This run uses the IHP SG13G2 PDK with a modified .lib file. The gates' delay, capacitance and power values were changed, so the results differ from those of the original IHP SG13G2. The other PDK files (.lef, .gds, wire RC) are unchanged.

<file path="src/rtl/ternary_pkg.sv">
// Shared ternary types for the SRAM wrapper and its request-side controller.
//   trit_t              2-bit trit encoding: 00 = 0, 01 = +1, 10 = -1, 11 = invalid
//   T_*                 named trit values
//   tsram_ctrl_state_e  controller FSM states
package ternary_pkg;

    typedef logic [1:0] trit_t;

    localparam trit_t T_ZERO    = 2'b00;
    localparam trit_t T_POS     = 2'b01;
    localparam trit_t T_NEG     = 2'b10;
    localparam trit_t T_INVALID = 2'b11;

    typedef enum logic [1:0] {
        IDLE  = 2'd0,
        WRITE = 2'd1,
        READ  = 2'd2,
        DRAIN = 2'd3
    } tsram_ctrl_state_e;

endpackage

</file>
<file path="src/rtl/ternary_resp_fifo.sv">
// Two-entry response buffer holding read beats as packed {data, last, err}.
// Ports:
//   clk, rst    clock; synchronous active-high flush
//   push, din   write an entry
//   pop         consume the head entry (ignored when empty)
//   dout        head entry (stale when count == 0; caller qualifies)
//   count       occupancy, 0..2
module ternary_resp_fifo #(
    parameter int WIDTH = 56
) (
    input  logic             clk,
    input  logic             rst,
    input  logic             push,
    input  logic             pop,
    input  logic [WIDTH-1:0] din,
    output logic [WIDTH-1:0] dout,
    output logic [1:0]       count
);

    logic [WIDTH-1:0] mem [2];
    logic             wr_ptr;
    logic             rd_ptr;
    logic             pop_ok;

    assign pop_ok = pop && (count != 2'd0);

    always_ff @(posedge clk) begin
        if (rst) begin
            wr_ptr <= 1'b0;
            rd_ptr <= 1'b0;
            count  <= 2'd0;
        end else begin
            if (push) begin
                mem[wr_ptr] <= din;
                wr_ptr      <= ~wr_ptr;
            end
            if (pop_ok) begin
                rd_ptr <= ~rd_ptr;
            end
            case ({push, pop_ok})
                2'b10:   count <= count + 2'd1;
                2'b01:   count <= count - 2'd1;
                default: count <= count;
            endcase
        end
    end

    assign dout = mem[rd_ptr];

    // The controller throttles issue so a push never lands on a full buffer.
    a_no_overflow: assert property (@(posedge clk) disable iff (rst)
        !(push && !pop_ok && count == 2'd2));

endmodule

</file>
<file path="src/rtl/ternary_sram_ctrl.sv">
// Request-side initiator for the ternary SRAM wrapper. Accepts single or burst
// read/write requests over valid/ready, drives the wrapper port, absorbs the
// wrapper's 1-cycle read latency and returns read beats through a 2-entry buffer.
// Optional build macro: TSRAM_ERR_CHECK_EN -- flags read beats containing an
// invalid trit on rd_err; when undefined rd_err is always 0.
// Ports:
//   clk, rst                        clock; synchronous active-high reset
//   req_valid/ready/we/addr/len     burst request (len = beats - 1)
//   wr_valid/ready/data             write beat stream
//   rd_valid/ready/data/last/err    read beat stream
//   busy                            FSM active or response buffer non-empty
//   sram_addr/we/re/ce/wdata        wrapper command port
//   sram_rdata                      wrapper read data, valid the cycle after sram_re
//
// state | meaning
// IDLE  | waiting for a request, req_ready high
// WRITE | forwarding write beats to the wrapper
// READ  | issuing reads while the buffer has room
// DRAIN | all reads issued, waiting for buffer and pipeline to empty
module ternary_sram_ctrl
    import ternary_pkg::*;
#(
    parameter  int TRIT_WIDTH = 27,
    parameter  int ADDR_BITS  = 8,
    parameter  int DEPTH      = 256,
    parameter  int MAX_BURST  = 16,
    localparam int LEN_BITS   = $clog2(MAX_BURST)
) (
    input  logic                     clk,
    input  logic                     rst,
    input  logic                     req_valid,
    output logic                     req_ready,
    input  logic                     req_we,
    input  logic [ADDR_BITS-1:0]     req_addr,
    input  logic [LEN_BITS-1:0]      req_len,
    input  logic                     wr_valid,
    output logic                     wr_ready,
    input  trit_t [TRIT_WIDTH-1:0]   wr_data,
    output logic                     rd_valid,
    input  logic                     rd_ready,
    output trit_t [TRIT_WIDTH-1:0]   rd_data,
    output logic                     rd_last,
    output logic                     rd_err,
    output logic                     busy,
    output logic [ADDR_BITS-1:0]     sram_addr,
    output logic                     sram_we,
    output logic                     sram_re,
    output logic                     sram_ce,
    output trit_t [TRIT_WIDTH-1:0]   sram_wdata,
    input  trit_t [TRIT_WIDTH-1:0]   sram_rdata
);

    localparam int CNT_W  = LEN_BITS + 1;
    localparam int FIFO_W = 2 * TRIT_WIDTH + 2;

    tsram_ctrl_state_e         state, state_nxt;
    logic [ADDR_BITS-1:0]      addr_q, addr_nxt;
    logic [CNT_W-1:0]          cnt_q, cnt_nxt;
    logic                      inflight_q, inflight_last_q;
    logic                      issue, last_beat, pop, cap_err, head_valid;
    logic [1:0]                fifo_count;
    logic [2:0]                occupancy;
    logic [FIFO_W-1:0]         fifo_din, fifo_dout;
    trit_t [TRIT_WIDTH-1:0]    head_data;
    logic                      head_last, head_err;

    logic                      req_ready_i, wr_ready_i, sram_we_i, sram_re_i;
    logic [ADDR_BITS-1:0]      sram_addr_i;
    trit_t [TRIT_WIDTH-1:0]    sram_wdata_i;

    function automatic logic [ADDR_BITS-1:0] addr_inc(input logic [ADDR_BITS-1:0] a);
        return (a == ADDR_BITS'(DEPTH - 1)) ? '0 : a + ADDR_BITS'(1);
    endfunction

    assign head_valid = (fifo_count != 2'd0);
    assign pop        = head_valid && rd_ready;
    assign last_beat  = (cnt_q == CNT_W'(1));
    // Slots already spoken for next cycle, crediting a pop happening now.
    assign occupancy  = {1'b0, fifo_count} + {2'b0, inflight_q} - {2'b0, pop};

    always_comb begin
        state_nxt    = state;
        addr_nxt     = addr_q;
        cnt_nxt      = cnt_q;
        issue        = 1'b0;
        req_ready_i  = 1'b0;
        wr_ready_i   = 1'b0;
        sram_we_i    = 1'b0;
        sram_re_i    = 1'b0;
        sram_addr_i  = '0;
        sram_wdata_i = '0;
        case (state)
            IDLE: begin
                req_ready_i = 1'b1;
                if (req_valid) begin
                    addr_nxt  = req_addr;
                    cnt_nxt   = CNT_W'(req_len) + CNT_W'(1);
                    state_nxt = req_we ? WRITE : READ;
                end
            end
            WRITE: begin
                wr_ready_i  = 1'b1;
                sram_addr_i = addr_q;
                if (wr_valid) begin
                    sram_we_i    = 1'b1;
                    sram_wdata_i = wr_data;
                    addr_nxt     = addr_inc(addr_q);
                    cnt_nxt      = cnt_q - CNT_W'(1);
                    if (last_beat) state_nxt = IDLE;
                end
            end
            READ: begin
                sram_addr_i = addr_q;
                if (occupancy < 3'd2) begin
                    issue     = 1'b1;
                    sram_re_i = 1'b1;
                    addr_nxt  = addr_inc(addr_q);
                    cnt_nxt   = cnt_q - CNT_W'(1);
                    if (last_beat) state_nxt = DRAIN;
                end
            end
            DRAIN: begin
                if (!head_valid && !inflight_q) state_nxt = IDLE;
            end
            default: state_nxt = IDLE;
        endcase
    end

    always_ff @(posedge clk) begin
        if (rst) begin
            state           <= IDLE;
            addr_q          <= '0;
            cnt_q           <= '0;
            inflight_q      <= 1'b0;
            inflight_last_q <= 1'b0;
        end else begin
            state           <= state_nxt;
            addr_q          <= addr_nxt;
            cnt_q           <= cnt_nxt;
            inflight_q      <= issue;
            inflight_last_q <= issue && last_beat;
        end
    end

`ifdef TSRAM_ERR_CHECK_EN
    always_comb begin
        cap_err = 1'b0;
        for (int i = 0; i < TRIT_WIDTH; i++) begin
            if (sram_rdata[i] == T_INVALID) cap_err = 1'b1;
        end
    end
`else
    assign cap_err = 1'b0;
`endif

    assign fifo_din = {sram_rdata, inflight_last_q, cap_err};

    ternary_resp_fifo #(.WIDTH(FIFO_W)) u_resp_fifo (
        .clk   (clk),
        .rst   (rst),
        .push  (inflight_q),
        .pop   (pop),
        .din   (fifo_din),
        .dout  (fifo_dout),
        .count (fifo_count)
    );

    assign {head_data, head_last, head_err} = fifo_dout;

    // Outputs are forced low while rst is high, whatever state the FSM was in.
    assign req_ready  = !rst && req_ready_i;
    assign wr_ready   = !rst && wr_ready_i;
    assign sram_we    = !rst && sram_we_i;
    assign sram_re    = !rst && sram_re_i;
    assign sram_ce    = sram_we || sram_re;
    assign sram_addr  = rst ? '0 : sram_addr_i;
    assign sram_wdata = rst ? '0 : sram_wdata_i;
    assign rd_valid   = !rst && head_valid;
    assign rd_data    = rd_valid ? head_data : '0;
    assign rd_last    = rd_valid && head_last;
    assign rd_err     = rd_valid && head_err;
    assign busy       = !rst && ((state != IDLE) || head_valid);

endmodule

</file>
<file path="config.mk">
export PLATFORM = ihp-sg13g2
export DESIGN_NAME = ternary_sram_ctrl
export DESIGN_NICKNAME = d
export VERILOG_FILES = /design/src/rtl/ternary_pkg.sv /design/src/rtl/ternary_resp_fifo.sv /design/src/rtl/ternary_sram_ctrl.sv
export SDC_FILE = /design/constraint.sdc
export NUM_CORES = 1
export LEC_CHECK = 0
export ABC_AREA = 1
export BUFFER_PORTS_ARGS = -buffer_cell sg13g2_buf_4
export CORE_UTILIZATION = 50
export CTS_CLUSTER_DIAMETER = 80
export CTS_CLUSTER_SIZE = 4
export DETAILED_ROUTE_END_ITERATION = 10
export LIB_FILES = /design/modified/sg13g2_stdcell_typ_1p20V_25C.lib
export PLACE_DENSITY = 0.9
export RECOVER_POWER = 50
export SETUP_SLACK_MARGIN = 0.1
export SYNTH_ARGS = -nofsm -noshare
export SYNTH_HDL_FRONTEND = slang
export SYNTH_SLANG_ARGS = --single-unit
</file>
<file path="constraint.sdc">
create_clock -name clk -period 3.1 [get_ports clk]
set_input_delay 0.465 -clock clk [delete_from_list [all_inputs] [get_ports clk]]
set_output_delay 0.465 -clock clk [all_outputs]
set_load 0.02 [all_outputs]
</file>
<file path="ihp-sg13g2_excerpts/config.mk">
# Some lines of ihp-sg13g2/config.mk
# A value set with ?= is a default, which the design's own settings replace.
export DONT_USE_CELLS += \
sg13g2_lgcp_1 \
sg13g2_sighold \
sg13g2_slgcp_1 \
sg13g2_dfrbp_2
export IO_PLACER_V ?= Metal2
export IO_PLACER_H ?= Metal3
export MIN_ROUTING_LAYER    ?= Metal2
export MAX_ROUTING_LAYER    ?= Metal5
</file>
<file path="ihp-sg13g2_excerpts/tech.lef">
# Some lines of ihp-sg13g2/lef/sg13g2_tech.lef
LAYER Metal2
  TYPE ROUTING ;
  DIRECTION VERTICAL ;
  PITCH 0.48 ;
  WIDTH 0.20 ;
END Metal2
LAYER Metal3
  TYPE ROUTING ;
  DIRECTION HORIZONTAL ;
  PITCH 0.42 ;
  WIDTH 0.20 ;
END Metal3
LAYER Metal4
  TYPE ROUTING ;
  DIRECTION VERTICAL ;
  PITCH 0.48 ;
  WIDTH 0.20 ;
END Metal4
LAYER Metal5
  TYPE ROUTING ;
  DIRECTION HORIZONTAL ;
  PITCH 0.42 ;
  WIDTH 0.20 ;
END Metal5
# Some lines of ihp-sg13g2/lef/sg13g2_stdcell.lef
SITE CoreSite
  CLASS CORE ;
  SIZE 0.48 BY 3.78 ;
END CoreSite
</file>
<file path="ihp-sg13g2_excerpts/setRC.tcl">
# Some lines of ihp-sg13g2/setRC.tcl
# kohm/um and pF/um, for estimates until the routed wires are extracted.
set_layer_rc -layer Metal2 -resistance 2.53519E-03 -capacitance 1.69121E-04
set_layer_rc -layer Metal3 -resistance 1.54329E-03 -capacitance 1.82832E-04
set_layer_rc -layer Metal4 -resistance 6.31424E-04 -capacitance 1.66454E-04
set_layer_rc -layer Metal5 -resistance 6.84051E-04 -capacitance 8.57431E-05
set_wire_rc -signal -resistance 2.07259E-03 -capacitance 1.73072E-04
set_wire_rc -clock -resistance 2.48603E-03 -capacitance 1.44812E-04
</file>
<file path="ihp-sg13g2_excerpts/modified/cells.lib">
/* modified .lib: these are not the original PDK's values */
/* An excerpt, not the whole library; the values are the modified ones that the flow read. It holds,
   for a selection of cell families, the type with the most total area after synthesis of the first
   run. It also covers part of the worst setup path after layout of the first run. Some of that
   path's arcs have their delay table, with only the index points near the path's slews and loads.
   Further tables are examples, with their first few index points only. Other cells, attributes and
   tables are omitted. */
/* /design/modified/sg13g2_stdcell_typ_1p20V_25C.lib (modified) */
library (sg13g2_stdcell_typ_1p20V_25C) {
  delay_model : table_lookup;
  capacitive_load_unit (1,pf);
  leakage_power_unit : "1pW";
  time_unit : "1ns";
  voltage_unit : "1V";
  nom_voltage : 1.2;
  power_lut_template (POWER_7x7ds1) {
    variable_1 : input_transition_time;
    variable_2 : total_output_net_capacitance;
  }
  lu_table_template (TIMING_DELAY_7x7ds1) {
    variable_1 : input_net_transition;
    variable_2 : total_output_net_capacitance;
  }
  power_lut_template (passive_POWER_7x1ds1) {
    variable_1 : input_transition_time;
  }
  cell (sg13g2_a21oi_1) {
    area : 9.072;
    cell_leakage_power : 103.029;
    pin (Y) {
      direction : "output";
      function : "!((A1*A2)+B1)";
      timing () {
        related_pin : "A1";
        timing_sense : negative_unate;
        timing_type : combinational;
        cell_rise (TIMING_DELAY_7x7ds1) {
          index_1 ("0.0186, 0.0966");
          index_2 ("0.001, 0.0234, 0.039");
          values ( \
            "0.0647361, 0.24661, 0.370856", \
            "0.100254, 0.291404, 0.416234" \
          );
        }
      }
    }
    pin (A1) {
      direction : "input";
      capacitance : 0.00421949;
    }
    pin (A2) {
      direction : "input";
      capacitance : 0.00426929;
    }
    pin (B1) {
      direction : "input";
      capacitance : 0.00402961;
    }
  }
  cell (sg13g2_buf_1) {
    area : 7.2576;
    cell_leakage_power : 123.555;
    pin (X) {
      direction : "output";
      function : "A";
      timing () {
        related_pin : "A";
        timing_sense : positive_unate;
        timing_type : combinational;
        cell_fall (TIMING_DELAY_7x7ds1) {
          index_1 ("0.0186, 0.0966, 0.174, 0.3294");
          index_2 ("0.0234, 0.039, 0.0648");
          values ( \
            "0.0938652, 0.124213, 0.174146", \
            "0.123658, 0.154064, 0.204037", \
            "0.142214, 0.172714, 0.22282", \
            "0.169292, 0.19971, 0.249872" \
          );
        }
      }
    }
    pin (A) {
      direction : "input";
      capacitance : 0.00239919;
    }
  }
  cell (sg13g2_buf_4) {
    area : 14.5152;
    pin (X) {
      direction : "output";
      function : "A";
      timing () {
        related_pin : "A";
        timing_sense : positive_unate;
        timing_type : combinational;
        cell_rise (TIMING_DELAY_7x7ds1) {
          index_1 ("0.0186, 0.0966, 0.174, 0.3294");
          index_2 ("0.001, 0.0936, 0.156");
          values ( \
            "0.0616505, 0.127431, 0.16573", \
            "0.0979289, 0.164738, 0.202838", \
            "0.1236, 0.192561, 0.230513", \
            "0.161834, 0.235463, 0.272455" \
          );
        }
      }
    }
    pin (A) {
      direction : "input";
      capacitance : 0.00392428;
    }
  }
  cell (sg13g2_dfrbpq_1) {
    area : 48.9888;
    cell_leakage_power : 423.728;
    pin (Q) {
      direction : "output";
      function : "IQ";
      timing () {
        related_pin : "CLK";
        timing_sense : non_unate;
        timing_type : rising_edge;
        cell_rise (TIMING_DELAY_7x7ds1) {
          index_1 ("0.0186, 0.0966");
          index_2 ("0.039, 0.0648");
          values ( \
            "0.301954, 0.383886", \
            "0.345573, 0.427096" \
          );
        }
      }
    }
    pin (CLK) {
      direction : "input";
      capacitance : 0.00301895;
      internal_power () {
        rise_power (passive_POWER_7x1ds1) {
          index_1 ("0.0186, 0.0966");
          values ( \
            "0.0133666, 0.0128992" \
          );
        }
      }
    }
    pin (D) {
      direction : "input";
      capacitance : 0.00154739;
    }
    pin (RESET_B) {
      direction : "input";
      capacitance : 0.00554446;
    }
    ff (IQ,IQN) {
      clear : "RESET_B'";
      clocked_on : "CLK";
      next_state : "D";
    }
  }
  cell (sg13g2_inv_1) {
    area : 5.4432;
    cell_leakage_power : 54.1828;
    pin (Y) {
      direction : "output";
      function : "!(A)";
      timing () {
        related_pin : "A";
        timing_sense : negative_unate;
        timing_type : combinational;
        cell_rise (TIMING_DELAY_7x7ds1) {
          index_1 ("0.0186, 0.0966");
          index_2 ("0.001, 0.0234, 0.039");
          values ( \
            "0.0277623, 0.114611, 0.172985", \
            "0.0537751, 0.171962, 0.232662" \
          );
        }
      }
    }
    pin (A) {
      direction : "input";
      capacitance : 0.00298215;
    }
  }
  cell (sg13g2_mux2_1) {
    area : 18.144;
    cell_leakage_power : 199.535;
    pin (X) {
      direction : "output";
      function : "(!S*A0)+(S*A1)";
      timing () {
        related_pin : "A0";
        timing_sense : positive_unate;
        timing_type : combinational;
        cell_rise (TIMING_DELAY_7x7ds1) {
          index_1 ("0.0186, 0.0966, 0.174");
          index_2 ("0.001, 0.0234, 0.039");
          values ( \
            "0.0707639, 0.134018, 0.173778", \
            "0.102573, 0.166126, 0.205972", \
            "0.12422, 0.188572, 0.228546" \
          );
        }
      }
    }
    pin (A0) {
      direction : "input";
      capacitance : 0.00294738;
    }
    pin (A1) {
      direction : "input";
      capacitance : 0.00305769;
    }
    pin (S) {
      direction : "input";
      capacitance : 0.00535333;
    }
  }
  cell (sg13g2_nand2_1) {
    area : 7.2576;
    cell_leakage_power : 135.68;
    pin (Y) {
      direction : "output";
      function : "!(A*B)";
      timing () {
        related_pin : "B";
        timing_sense : negative_unate;
        timing_type : combinational;
        cell_fall (TIMING_DELAY_7x7ds1) {
          index_1 ("0.174, 0.3294, 0.6408");
          index_2 ("0.001, 0.0234");
          values ( \
            "0.0658344, 0.17476", \
            "0.0821765, 0.220352", \
            "0.103885, 0.291293" \
          );
        }
      }
      internal_power () {
        related_pin : "B";
        rise_power (POWER_7x7ds1) {
          index_1 ("0.0186, 0.0966, 0.174");
          index_2 ("0.001, 0.0234, 0.039");
          values ( \
            "0.00174552, 0.00187754, 0.00185545", \
            "0.00160901, 0.00175573, 0.00176038", \
            "0.00171311, 0.00170054, 0.00173375" \
          );
        }
      }
    }
    pin (A) {
      direction : "input";
      capacitance : 0.00349198;
    }
    pin (B) {
      direction : "input";
      capacitance : 0.00360353;
    }
  }
  cell (sg13g2_nor2b_1) {
    area : 9.072;
    cell_leakage_power : 216.228;
    pin (Y) {
      direction : "output";
      function : "!(A+!B_N)";
      timing () {
        related_pin : "A";
        timing_sense : negative_unate;
        timing_type : combinational;
        cell_rise (TIMING_DELAY_7x7ds1) {
          index_1 ("0.0966, 0.174");
          index_2 ("0.001, 0.0234");
          values ( \
            "0.0658271, 0.229797", \
            "0.0797964, 0.267586" \
          );
        }
      }
    }
    pin (A) {
      direction : "input";
      capacitance : 0.00406364;
    }
    pin (B_N) {
      direction : "input";
      capacitance : 0.00314964;
    }
  }
  cell (sg13g2_o21ai_1) {
    area : 9.072;
    cell_leakage_power : 143.103;
    pin (Y) {
      direction : "output";
      function : "!((A1+A2)*B1)";
      timing () {
        related_pin : "A1";
        timing_sense : negative_unate;
        timing_type : combinational;
        cell_rise (TIMING_DELAY_7x7ds1) {
          index_1 ("0.0186, 0.0966");
          index_2 ("0.001, 0.0234");
          values ( \
            "0.0681783, 0.2281", \
            "0.0972553, 0.261153" \
          );
        }
      }
      internal_power () {
        related_pin : "B1";
        rise_power (POWER_7x7ds1) {
          index_1 ("0.0186, 0.0966, 0.174");
          index_2 ("0.001, 0.0234, 0.039");
          values ( \
            "0.00163983, 0.00213711, 0.00212973", \
            "0.00149133, 0.00190857, 0.0019463", \
            "0.0016349, 0.0017685, 0.00190053" \
          );
        }
      }
    }
    pin (A1) {
      direction : "input";
      capacitance : 0.003911;
    }
    pin (A2) {
      direction : "input";
      capacitance : 0.0038751;
    }
    pin (B1) {
      direction : "input";
      capacitance : 0.00372317;
    }
  }
  cell (sg13g2_tiehi) {
    area : 7.2576;
    cell_leakage_power : 67.3567;
    pin (L_HI) {
      direction : "output";
      function : "1";
    }
  }
  cell (sg13g2_xnor2_1) {
    area : 14.5152;
    cell_leakage_power : 257.092;
    pin (Y) {
      direction : "output";
      function : "!(A^B)";
      timing () {
        related_pin : "A";
        timing_sense : non_unate;
        timing_type : combinational;
        cell_rise (TIMING_DELAY_7x7ds1) {
          index_1 ("0.0186, 0.0966");
          index_2 ("0.001, 0.0234, 0.039");
          values ( \
            "0.0592917, 0.203192, 0.301218", \
            "0.0893122, 0.238255, 0.336678" \
          );
        }
      }
    }
    pin (A) {
      direction : "input";
      capacitance : 0.00522826;
    }
    pin (B) {
      direction : "input";
      capacitance : 0.00473213;
    }
  }
}
</file>
# results with the modified .lib
; After elaboration in Yosys (flattened, before gate mapping)
; Memories as Yosys holds them, arrays and structs flattened. A register that Yosys moved wholly into a read port is not among the register bits.
; Index checks and enable logic that the tools add are counted.
[totals]
ramBits = 110
memories = 1
regBits = 21
word_cells = 92
[mem_list]
columns = memory, depth, width, read_ports, rd_ports_with_merged_regs, wr, line
row1 = u_resp_fifo.mem, 2, 55, 1, 1, 1, ternary_resp_fifo.sv:20  ; logic [WIDTH-1:0] mem [2];
[op_classes]
n_eq_ne = 13
n_reduce_logical = 25
bitwise_logic = 2
n_lt_le_gt_ge = 1
mux = 35
n_addsub = 7
[ops]
columns = op, n
row1 = two-way mux 54 bit, 4
row2 = two-way mux 8 bit, 6
row3 = case mux 8 bit (3 select lines), 1
row4 = two-way mux 5 bit, 3
row5 = case mux 5 bit (3 select lines), 1
row6 = two-way mux 2 bit, 7
row7 = "inequality test 2 bit, second input constant", 6
row8 = logical AND 1 bit, 11
row9 = two-way mux 1 bit, 11
row10 = "adder 8 x 1 -> 8 bit, second input constant", 1
row11 = "equality test 8 bit, second input constant", 1
row12 = case mux 2 bit (4 select lines), 1
row13 = "equality test 2 bit, second input constant", 3
row14 = AND reduction 6 bit, 1
row15 = nonzero test 2 bit, 3
row16 = "adder 4 x 1 -> 5 bit, second input constant", 1
row17 = "equality test 5 x 1 -> 1 bit, second input constant", 1
row18 = "subtractor 5 x 1 -> 5 bit, second input constant", 1
row19 = "equality test 2 x 1 -> 1 bit, second input constant", 2
row20 = case mux 2 bit (2 select lines), 1
row21 = AND reduction 4 bit, 1
row22 = adder 2 x 1 -> 3 bit, 1
row23 = logical NOT 1 bit, 3
row24 = "less-than comparator 3 x 2 -> 1 bit, second input constant", 1
row25 = other kinds (9), 11

; Longest topological paths before layout
; Gate-level depths: netlist of the first run.
[logic_depth]
word_depth = 8
mapped_depth = 12
mapped_depth_nobuf = 10

; By module
; Synthesis of the first run repeated with hierarchy kept, for this count alone.
[hier_totals]
cells_unflattened = 927
area_unflattened_um2 = 13455.6
[modules_own_cells]
columns = mod, cells_each, instances, area_per_inst_um2
row1 = ternary_resp_fifo, 516, 1, 9641.7
row2 = ternary_sram_ctrl, 411, 1, 3813.9

; Worst setup path before layout of the first run
; Ideal clock, no wire load.
[synth_timing]
kind = input to output
start = in rst
end = out rd_data[13] (netlist name)
stages = 5
setup_slack_ns = 1.316
n_path_buf = 2
t_required_ns = 2.635
arrival_time_ns = 1.319
cell_sequence = buf_1 > nor2_2 > inv_2 > buf_2 > a21oi_1
[synth_lines]
columns = item, line
row1 = start: declaration, ternary_sram_ctrl.sv:30  ; input logic rst,
row2 = end: declaration, ternary_sram_ctrl.sv:41  ; output trit_t [TRIT_WIDTH-1:0] rd_data,

; Cells and area after synthesis of the first run, for the excerpt's cell types
[synth_cells_by_type]
columns = cell, n, area_um2
row1 = dfrbpq_1, 132, 6466.5
row2 = nand2_1, 219, 1589.4
row3 = o21ai_1, 133, 1206.6
row4 = a21oi_1, 60, 544.3
row5 = nor2b_1, 59, 535.2
row6 = inv_1, 89, 484.4
row7 = buf_1, 38, 275.8
row8 = buf_4, 7, 101.6
row9 = xnor2_1, 2, 29.0
row10 = mux2_1, 1, 18.1
row11 = tiehi, 1, 7.3
row12 = types not in the excerpt (18), 157, 1672.9
row13 = total, 898, 12931.2

; Worst setup path after layout of the first run, arc by arc
; Extracted parasitics: loads include the wires, and delays are computed at the effective capacitance, not at the whole load.
[layout_launch]
kind = register to output
launch_clk_at_ns = 0.3177
[layout_arcs]
columns = cell, arc, edges, input_wire_delay_ns, input_slew_ns, fanout, load_cap_pF, arc_delay_ns, out_arrival_ns
row1 = dfrbpq_1, CLK to Q, rise to rise, 0.0000, 0.0209, 7, 0.0546, 0.3526, 0.6703
row2 = nand2_1, B to Y, rise to fall, 0.0004, 0.2570, 2, 0.0087, 0.1175, 0.7882
row3 = nor2_1, B to Y, fall to rise, 0.0001, 0.0776, 2, 0.0098, 0.1226, 0.9109
row4 = nand2_1, A to Y, rise to fall, 0.0001, 0.1168, 8, 0.0411, 0.2214, 1.1324
row5 = buf_1, A to X, fall to fall, 0.0006, 0.2144, 7, 0.0306, 0.1632, 1.2961
row6 = buf_1, A to X, fall to fall, 0.0004, 0.0889, 6, 0.0273, 0.1281, 1.4245
row7 = buf_1, A to X, fall to fall, 0.0004, 0.0790, 6, 0.0293, 0.1283, 1.5532
row8 = buf_1, A to X, fall to fall, 0.0003, 0.0841, 8, 0.0415, 0.1539, 1.7073
row9 = nor2b_1, A to Y, fall to rise, 0.0003, 0.1161, 1, 0.0069, 0.1143, 1.8219
row10 = buf_4, A to X, rise to rise, 0.0001, 0.0993, 1, 0.0226, 0.1144, 1.9364
[layout_path_end]
arrival_time_ns = 1.9366
t_required_ns = 2.6350
setup_slack_ns = 0.6984

# results with the modified .lib
==> metrics.txt, run 1 <==
status=finished with violations; failing checks=max-fanout violations; WL/cell=around 22 µm; CP Capture Type=output port; residual DRC count=0; Ports=around 250; gr usage total=0.104; Reg-to-Reg End=cnt_q[4]$_SDFFE_PP0P_; global-route wire length before repair=approximately 47,000 µm; unique cell type count in the Yosys netlist=29; Metal4 WL=just under 700 µm; hold crit path type=reg2reg; Worst-Margin Slew=276 ps; Clock transition at path regs=20 ps; Via Count=6,841; worst hold path depth=2; DRT iter0 DRCs=between 300 and 400; Largest stage delay, worst path=350 ps; ANT nets after route=0; Chip Height=196 µm; Crit Path Class=reg2out; Metal3 wire length=13,600 µm; pwr/cell area=between 300 and 400 mW/mm²; dominant synthesized flop cell=dfrbpq_1; fin cells=1,352; Hold Vio Cnt, Final=0; crit share post-route=0.775; crit-path cells=nand2_1 > nor2_1 > nand2_1 > buf_1 > buf_1 > buf_1 > buf_1 > nor2b_1 > buf_4; area delta synth->final=45.7%; most frequent cells in the layout=buf_4, nand2_1, o21ai_1, dfrbpq_1, tiehi; Worst Setup Slack, final=698 ps; chip width=a little under 200 µm; Worst R2R Path Depth=10; Synth Instances=between 800 and 900; final net count=about 1.5k; final hold slack=about 320 ps; Core Region=about 0.025 mm²; port bufs=around 250; slowest CP cell=dfrbpq_1; Clk Latency, worst-skew pair=approximately 320 ps; Seq/Total Area, Yosys=0.500; Clock Tree Buf Depth=3; share of cells above drive strength 1=0.234; Req. time, crit path=between 2000 and 3000 ps; initial antenna violation count=0; RSZ-0062 raised after global routing=false; Clock Skew=9.68 ps; synthesis-stage register bit count=between 100 and 150; CTS tree=done; most common cell after layout, fill and taps aside=buf_4; GP Congestion=approximately 0.64; number of global-route vias before repair=7,090; gr ovfl total=0; CP arrival=1940 ps; MaxCap Viol Count=0; Slew Limit Fails=0; CTS Sinks=around 130; Routed WL=between 30,000 and 40,000 µm; Post-Place Worst Slack=around 980 ps; Ys Warns=1; # Post-CTS Setup Buffers=0; Die Footprint=0.0383 mm²; setup violators final=0; CP Max Fanout=8; mapped cell area=between 0.01 and 0.015 mm²; CTS Hold Buffers Added=0; Num CTS Buffers=49; post_cts resized=0; worst hold start=u_resp_fifo.mem[1][3]$_DFFE_PP_; row count=between 40 and 50; pin count of the biggest net entering global routing=17; initial core utilization=0.508; Critical R2R Launch=state[0]$_SDFFE_PP0P_; pins over their fanout limit=1; htree depth=5; maximum vdd drop=between 0.005 and 0.006 V; Avg Inst Size Synth=roughly 14 µm²; leak pwr=650 nW; diode count=0; CTS root buf=buf_8; setup tns final=0 ps; wl on Metal2=between 15,000 and 20,000 µm; 1st-pass router iterations=4; Rel. slew slack=0.890; achievable clock frequency=between 400 and 500 MHz; Tap Cells=0; Worst setup SP type=flop; Final Core Density=0.740; vias per inst=5.06; R2R setup slack=roughly 1400 ps; placed cells=1,299; DP HPWL=between 20,000 and 25,000 µm; Crit path top cell by count=buf_1; fin crit period=approximately 2400 ps; Hold Path Sink=u_resp_fifo.mem[1][3]$_DFFE_PP_
-- cells by family after synthesis --
| logic type | count (synthesis) | share of synthesized area |
|---|---|---|
| AO/OA/AOI/OAI | 193 | 0.135 |
| AND/OR/NAND/NOR | 402 | 0.252 |
| buffers and inverters | 164 | 0.105 |
| XOR/XNOR | 4 | 0.00449 |
| other | 2 | 0.00112 |
| multiplexers | 1 | 0.00140 |
| flip-flops | 132 | 0.500 |
-- worst max-delay path by stage --
stage	start	end	slack [ps]	cells past startpoint
after floorplan	rst	rd_data[13]	1320	5
after global placement	rst	sram_wdata[17]	1080	9
after detailed placement	rst	sram_wdata[33]	980	9
after CTS	state[0]$_SDFFE_PP0P_	sram_wdata[33]	700	9
after global routing	state[0]$_SDFFE_PP0P_	sram_wdata[33]	550	9
final	state[0]$_SDFFE_PP0P_	sram_wdata[33]	700	9
-- metal layers --
layer | global-route usage | vias to the layer above | part of all wire
Metal3 | 0.167 | 134 | 0.45
Metal1 | - | 3696 | -
Metal4 | 0.000695 | 0 | 0.023
Metal5 | 0 | - | 0
Metal2 | 0.260 | 3011 | 0.53
-- worst max-delay path, delay by kind of cell, from the launching register on --
kind	cells	cell delay [ps]
buffers and inverters	5	680
flip-flops	1	350
AND/OR/NAND/NOR	4	570
-- Yosys cell counts (3+ instances only) --
cell type,instances,share of area
inv_2,10,0.0056
o21ai_1,133,0.093
nor2_1,14,0.0079
buf_16,4,0.014
inv_1,89,0.037
dfrbpq_1,132,0.50
nor2b_1,59,0.041
nand2_1,219,0.12
buf_1,38,0.021
nand2_2,5,0.0042
nand4_1,3,0.0025
buf_2,7,0.0049
nand2b_1,62,0.043
nor3_1,6,0.0042
inv_8,3,0.0042
buf_8,5,0.0091
buf_4,7,0.0079
a21oi_1,60,0.042
nand3_1,28,0.020
-- registers in the layout (all words and copies together), names as in the netlist, named ones only --
signal	count
u_resp_fifo.mem	110
u_resp_fifo.wr_ptr	1
u_resp_fifo.count	2
inflight_q	1
cnt_q	5
addr_q	8
state	2
inflight_last_q	1
u_resp_fifo.rd_ptr	1
-- area by class of cell --
cell class              count  area [µm²]
clock buffers              49        1500
tie cells                 133         965
fillers                  1145        6610
flip-flops and latches    132        6470
multi-input cells         600        5080
repair buffers            331        4180
inverters                 103         622
clock inverters             4        21.8
-- report_power, final --
part | total, W | switching [W] | internal [W]
clock | 0.00191 | 0.000656 | 0.00126
sequential | 0.00397 | 0.000261 | 0.00371
combinational | 0.00146 | 0.000875 | 0.000586
total | 0.00734 | 0.00179 | 0.00555
-- through the flow --
| stage | instance area [µm²] | power [W] |
|---|---|---|
| 2_1_floorplan | 13900 | 0.00506 |
| 3_3_place_gp | 17400 | 0.00536 |
| 3_5_place_dp | 17400 | 0.00543 |
| 4_1_cts | 18900 | 0.00736 |
| 5_1_grt | 18800 | 0.00764 |
| 6_report | 18800 | 0.00734 |
Power figures use the tool's default switching activity.
==> run 2, diff against run 1 <==
==> constraint.sdc (replaced) <==
create_clock -name clk -period 2.4 [get_ports clk]
set_input_delay 0.36 -clock clk [delete_from_list [all_inputs] [get_ports clk]]
set_output_delay 0.36 -clock clk [all_outputs]
set_load 0.02 [all_outputs]
# results with the modified .lib
==> run 2 against run 1 <==
Net effect:
- the run still ends with max-fanout violations unresolved
- register-to-register slack got worse by 680 ps
- setup slack got worse by 410 ps
- sequential share of layout area about the same
- sequential power increased by 29%
- die area unchanged
- total power increased by 29%
- count of clock-buffer cells in the layout unchanged
- combinational power increased by 29%
- critical path depth increased by 1
- core utilization increased by 0.093 points
- final cell count increased by 0.30%
- critical path type unchanged
- highest routed layer is now Metal5
==> metrics.txt, run 2 (synthesized netlist as in run 1, its figures left out) <==
status=finished with violations; failing checks=max-fanout violations; Hold Vio Cnt, Final=0; WL/cell=about 22 µm; Core Region=0.0255 mm²; RSZ-0062 raised after global routing=false; Clock Skew=approximately 7.0 ps; crit share post-route=0.879; fin crit period=approximately 2100 ps; initial core utilization=0.508; sequential power share=0.542; gr ovfl total=0; Via Count=roughly 6.7k; vias per inst=between 4 and 5; DP HPWL=around 24,000 µm; ANT nets after route=0; Crit Path Class=reg2out; max reg flops=between 100 and 150; residual DRC count=0; Worst Setup EP=rd_data[12]; area delta synth->final=45.9%; total power draw=around 0.0095 W; Clock transition at path regs=approximately 20 ps; CP arrival=1750 ps; pin count of the biggest net entering global routing=17; setup violators final=0; storage element area=0.00647 mm²; leak pwr=about 650 nW; gr usage total=0.104; CTS root buf=buf_8; global-route wire length before repair=around 47,000 µm; Routed WL=29,700 µm; P_int=between 0.007 and 0.008 W; Die Footprint=between 0.03 and 0.04 mm²; Chip Height=a little under 200 µm; post-layout instance area=0.0189 mm²; Post-Place Worst Slack=~630 ps; CTS Sinks=between 100 and 150; CP startpoint=u_resp_fifo.count[0]$_SDFFE_PP0P_; final net count=1,480; Reg-to-Reg End=addr_q[3]$_SDFFE_PP0P_; Psw=~0.0023 W; Clock power frac=0.260; Critical R2R Launch=state[0]$_SDFFE_PP0P_; row count=42; Multi-input gate area=approximately 0.0051 mm²; most crowded layer after global routing=Metal2; Req. time, crit path=2040 ps; Worst Setup Slack, final=about 290 ps; CTS Hold Buffers Added=0; largest register by flop count=u_resp_fifo.mem; Slew Limit Fails=0; CTS tree=done; Clock Tree Buf Depth=3; CP Max Fanout=8; largest registers=u_resp_fifo.mem x110, addr_q x8, cnt_q x5; hold crit path type=in2reg; initial antenna violation count=0; chip width=slightly below 200 µm; MaxCap Viol Count=0; Worst setup SP type=flop; Metal4 Usage GRT=0; Clk Latency, worst-skew pair=320 ps; diode count=0; Worst-Margin Slew=approximately 330 ps; placed cells=about 1.3k; most frequent cells in the layout=buf_4, nand2_1, o21ai_1, dfrbpq_1, tiehi; number of global-route vias before repair=7,110; maximum vdd drop=between 0.01 and 0.015 V; CP Capture Type=output port; achievable clock frequency=approximately 470 MHz; Metal3 Resource Use GR=0.173; Rel. slew slack=0.867; # fillers=around 1.1k; GP Congestion=around 0.63; Ports=251; most common cell after layout, fill and taps aside=buf_4; htree depth=5; post_cts resized=0; setup tns final=0 ps; combinational share of power=0.199; pwr/cell area=between 500 and 600 mW/mm²; Worst R2R Path Depth=9; R2R setup slack=~760 ps; 1st-pass router iterations=4; DRT iter0 DRCs=approximately 300; Num CTS Buffers=just under 50; Placement Cell Area=about 0.017 mm²; # Post-CTS Setup Buffers=0; Tap Cells=0; share of cells above drive strength 1=0.231; port bufs=249; Metal2 Use GR=0.251; fin cells=~1.4k; Switching Share=0.242; pins over their fanout limit=1
-- run 2: changes by cell type in the layout (fill, tap and decap cells not counted), sizes merged --
cell	change
buf	+4
-- run 2: layer usage --
layer | vias to the layer above | wire length [µm]
Metal5 | - | 40
Metal4 | 2 | 759
Metal3 | 123 | 13800
Metal2 | 2905 | 15100
Metal1 | 3712 | -
-- run 2: critical path, cell delays in order, from the launching register on --
cell and delay, ps:
dfrbpq_1 220, inv_1 80, nand2_1 60, inv_1 90, nor2_1 130, inv_2 150, buf_1 180, buf_1 140
buf_1 130, a21oi_1 140, buf_4 120
-- run 2: metrics by stage --
stage                     hold slack (ps)  utilization
after floorplan                       300            -
after global placement                310        0.683
after detailed placement              315        0.683
after CTS                             236        0.743
after global routing                  240        0.741
final                                 260        0.741
-- run 2: layout make-up --
class,instances,share of cell area
clock buffer,49,0.0797
sequential,132,0.343
tie,133,0.0512
timing repair buffer,335,0.224
inverter,103,0.0323
multi-input combinational,600,0.269
clock inverter,4,0.00115
-- run 2: power by group through the flow --
stage / clock network [W] / logic, W / registers, W
5_1_grt: 0.00259 / 0.00209 / 0.00517
6_report: 0.00245 / 0.00188 / 0.00512
3_3_place_gp: 0 / 0.00180 / 0.00512
3_5_place_dp: 0 / 0.00187 / 0.00514
2_1_floorplan: 0 / 0.00151 / 0.00503
4_1_cts: 0.00248 / 0.00189 / 0.00512
-- run 2: worst min-delay path by stage --
stage                                startpoint                          endpoint  cells past startpoint
2_1_floorplan   u_resp_fifo.mem[0][1]$_DFFE_PP_   u_resp_fifo.mem[0][1]$_DFFE_PP_                      2
4_1_cts                          sram_rdata[14]  u_resp_fifo.mem[1][15]$_DFFE_PP_                      3
6_report                         sram_rdata[27]  u_resp_fifo.mem[0][28]$_DFFE_PP_                      3
3_5_place_dp   u_resp_fifo.mem[1][42]$_DFFE_PP_  u_resp_fifo.mem[1][42]$_DFFE_PP_                      2
3_3_place_gp   u_resp_fifo.mem[0][46]$_DFFE_PP_  u_resp_fifo.mem[0][46]$_DFFE_PP_                      2
5_1_grt                          sram_rdata[15]  u_resp_fifo.mem[0][16]$_DFFE_PP_                      3
==> run 3, diff against run 2 <==
--- a/config.mk
+++ b/config.mk
@@ -7,6 +7,7 @@
 export LEC_CHECK = 0
 export ABC_AREA = 1
 export BUFFER_PORTS_ARGS = -buffer_cell sg13g2_buf_4
+export CORE_ASPECT_RATIO = 0.7
 export CORE_UTILIZATION = 50
 export CTS_CLUSTER_DIAMETER = 80
 export CTS_CLUSTER_SIZE = 4
# results with the modified .lib
==> run 3 against run 2 <==
Net effect:
- the run still ends with max-fanout violations unresolved
- final cell count is the same
- sequential cell count did not move
- die area rose by 0.47%
- core utilization rose by 0.32 points
- register-to-register slack hardly changed
- global-route usage shrank 0.21 points
- hold slack improved by 0.94 ps
==> metrics.txt, run 3 (synthesized netlist as in run 1, its figures left out) <==
Num CTS Buffers=just under 50; post-layout instance area=0.0189 mm²; RSZ-0062 raised after global routing=false; post_cts resized=0; largest registers=u_resp_fifo.mem x110, addr_q x8, cnt_q x5; Critical R2R Launch=state[0]$_SDFFE_PP0P_; vias per inst=between 4 and 5; area delta synth->final=45.9%; leak pwr=647 nW; DP HPWL=around 24,000 µm; Clock Tree Buf Depth=3; Final Core Density=0.745; hold crit path type=in2reg; Core Region=about 0.025 mm²; failing checks=max-fanout violations; # Post-CTS Setup Buffers=0; slowest CP cell=dfrbpq_1; DRT iter0 DRCs=331; Worst-Margin Slew=about 390 ps; Rel. slew slack=0.843; Placement Cell Area=around 0.017 mm²; maximum vdd drop=between 0.01 and 0.015 V; most common cell after layout, fill and taps aside=buf_4; CP startpoint=u_resp_fifo.count[1]$_SDFFE_PP0P_; fin crit period=2050 ps; Hold Vio Cnt, Final=0; CTS tree=done; ANT nets after route=0; pin count of the biggest net entering global routing=17; CTS root buf=buf_8; Slew Limit Fails=0; MaxCap Viol Count=0; CTS Sinks=approximately 130; share of cells above drive strength 1=0.232; Clock Skew=between 10 and 15 ps; Tap Cells=0; initial core utilization=0.510; pins over their fanout limit=1; Largest stage delay, worst path=between 200 and 250 ps; gr ovfl total=0; Ports=around 250; CP Capture Type=output port; GP Congestion=0.645; status=finished with violations; Req. time, crit path=2040 ps; most frequent cells in the layout=buf_4, nand2_1, o21ai_1, dfrbpq_1, tiehi; Chip Height=around 170 µm; total power draw=0.00946 W; Via Count=just under 7k; Die Footprint=between 0.03 and 0.04 mm²; global-route wire length before repair=45,800 µm; CP arrival=about 1700 ps; residual DRC count=0; max reg flops=between 100 and 150; setup tns final=0 ps; achievable clock frequency=between 400 and 500 MHz; setup violators final=0; crit share post-route=0.856; Clock transition at path regs=20 ps; initial antenna violation count=0; chip width=about 230 µm; port bufs=~250; final net count=~1.5k; Routed WL=just under 30,000 µm; pwr/cell area=around 500 mW/mm²; Clk Latency, worst-skew pair=about 320 ps; 1st-pass router iterations=5; diode count=0; Worst setup SP type=flop; largest register by flop count=u_resp_fifo.mem; htree depth=5; WL/cell=around 22 µm; CTS Hold Buffers Added=0; CP Max Fanout=8; gr usage total=0.102; row count=35; worst hold start=sram_rdata[40]; crit-path cells=inv_1 > nand2_1 > inv_1 > nor2_1 > inv_2 > buf_1 > buf_1 > a21oi_1 > buf_4; number of global-route vias before repair=~7.0k; Crit Path Class=reg2out
[run 3: per-stage QoR]
stage / setup WS, ps / cells / hold slack [ps]
final: 345 / 1356 / 261
after global routing: 133 / 1356 / 236
after floorplan: 826 / 1029 / 300
after global placement: 652 / 1303 / 308
after CTS: 321 / 1356 / 215
after detailed placement: 563 / 1303 / 314
[run 3: layer usage]
layer   up-vias  wire [µm]  track usage
Metal2     2922      14500        0.230
Metal4        4        486            0
Metal1     3705          -            -
Metal3      117      14600        0.182
Metal5        -         31            0
[run 3: layout make-up]
class                           instances  area [µm²]
Tie cell                              133         965
Fill cell                            1133        6470
Clock buffer                           49        1500
Multi-Input combinational cell        600        5080
Sequential cell                       132        6470
Clock inverter                          4        21.8
Timing Repair Buffer                  335        4210
Inverter                              103         619
[run 3: path summary, 6_finish.rpt]
check                                           to  slack, ps  cells past startpoint
setup / recovery                       rd_data[25]        350                      9
hold reg to reg    u_resp_fifo.mem[1][7]$_DFFE_PP_        320                      2
hold / removal    u_resp_fifo.mem[0][41]$_DFFE_PP_        260                      3
setup reg to reg            addr_q[6]$_SDFFE_PP0P_        770                     10
[run 3: power by group]
group | switching [W] | internal (W)
combinational | 0.00110 | 0.000760
sequential | 0.000333 | 0.00479
clock | 0.000855 | 0.00162
total | 0.00229 | 0.00717
[run 3: worst max-delay path: cells and delay by family, from the launching register on]
kind / cells / cell delay, ps
AND/OR/NAND/NOR: 2 / 200
buffers and inverters: 6 / 820
flip-flops: 1 / 210
AO/OA/AOI/OAI: 1 / 160
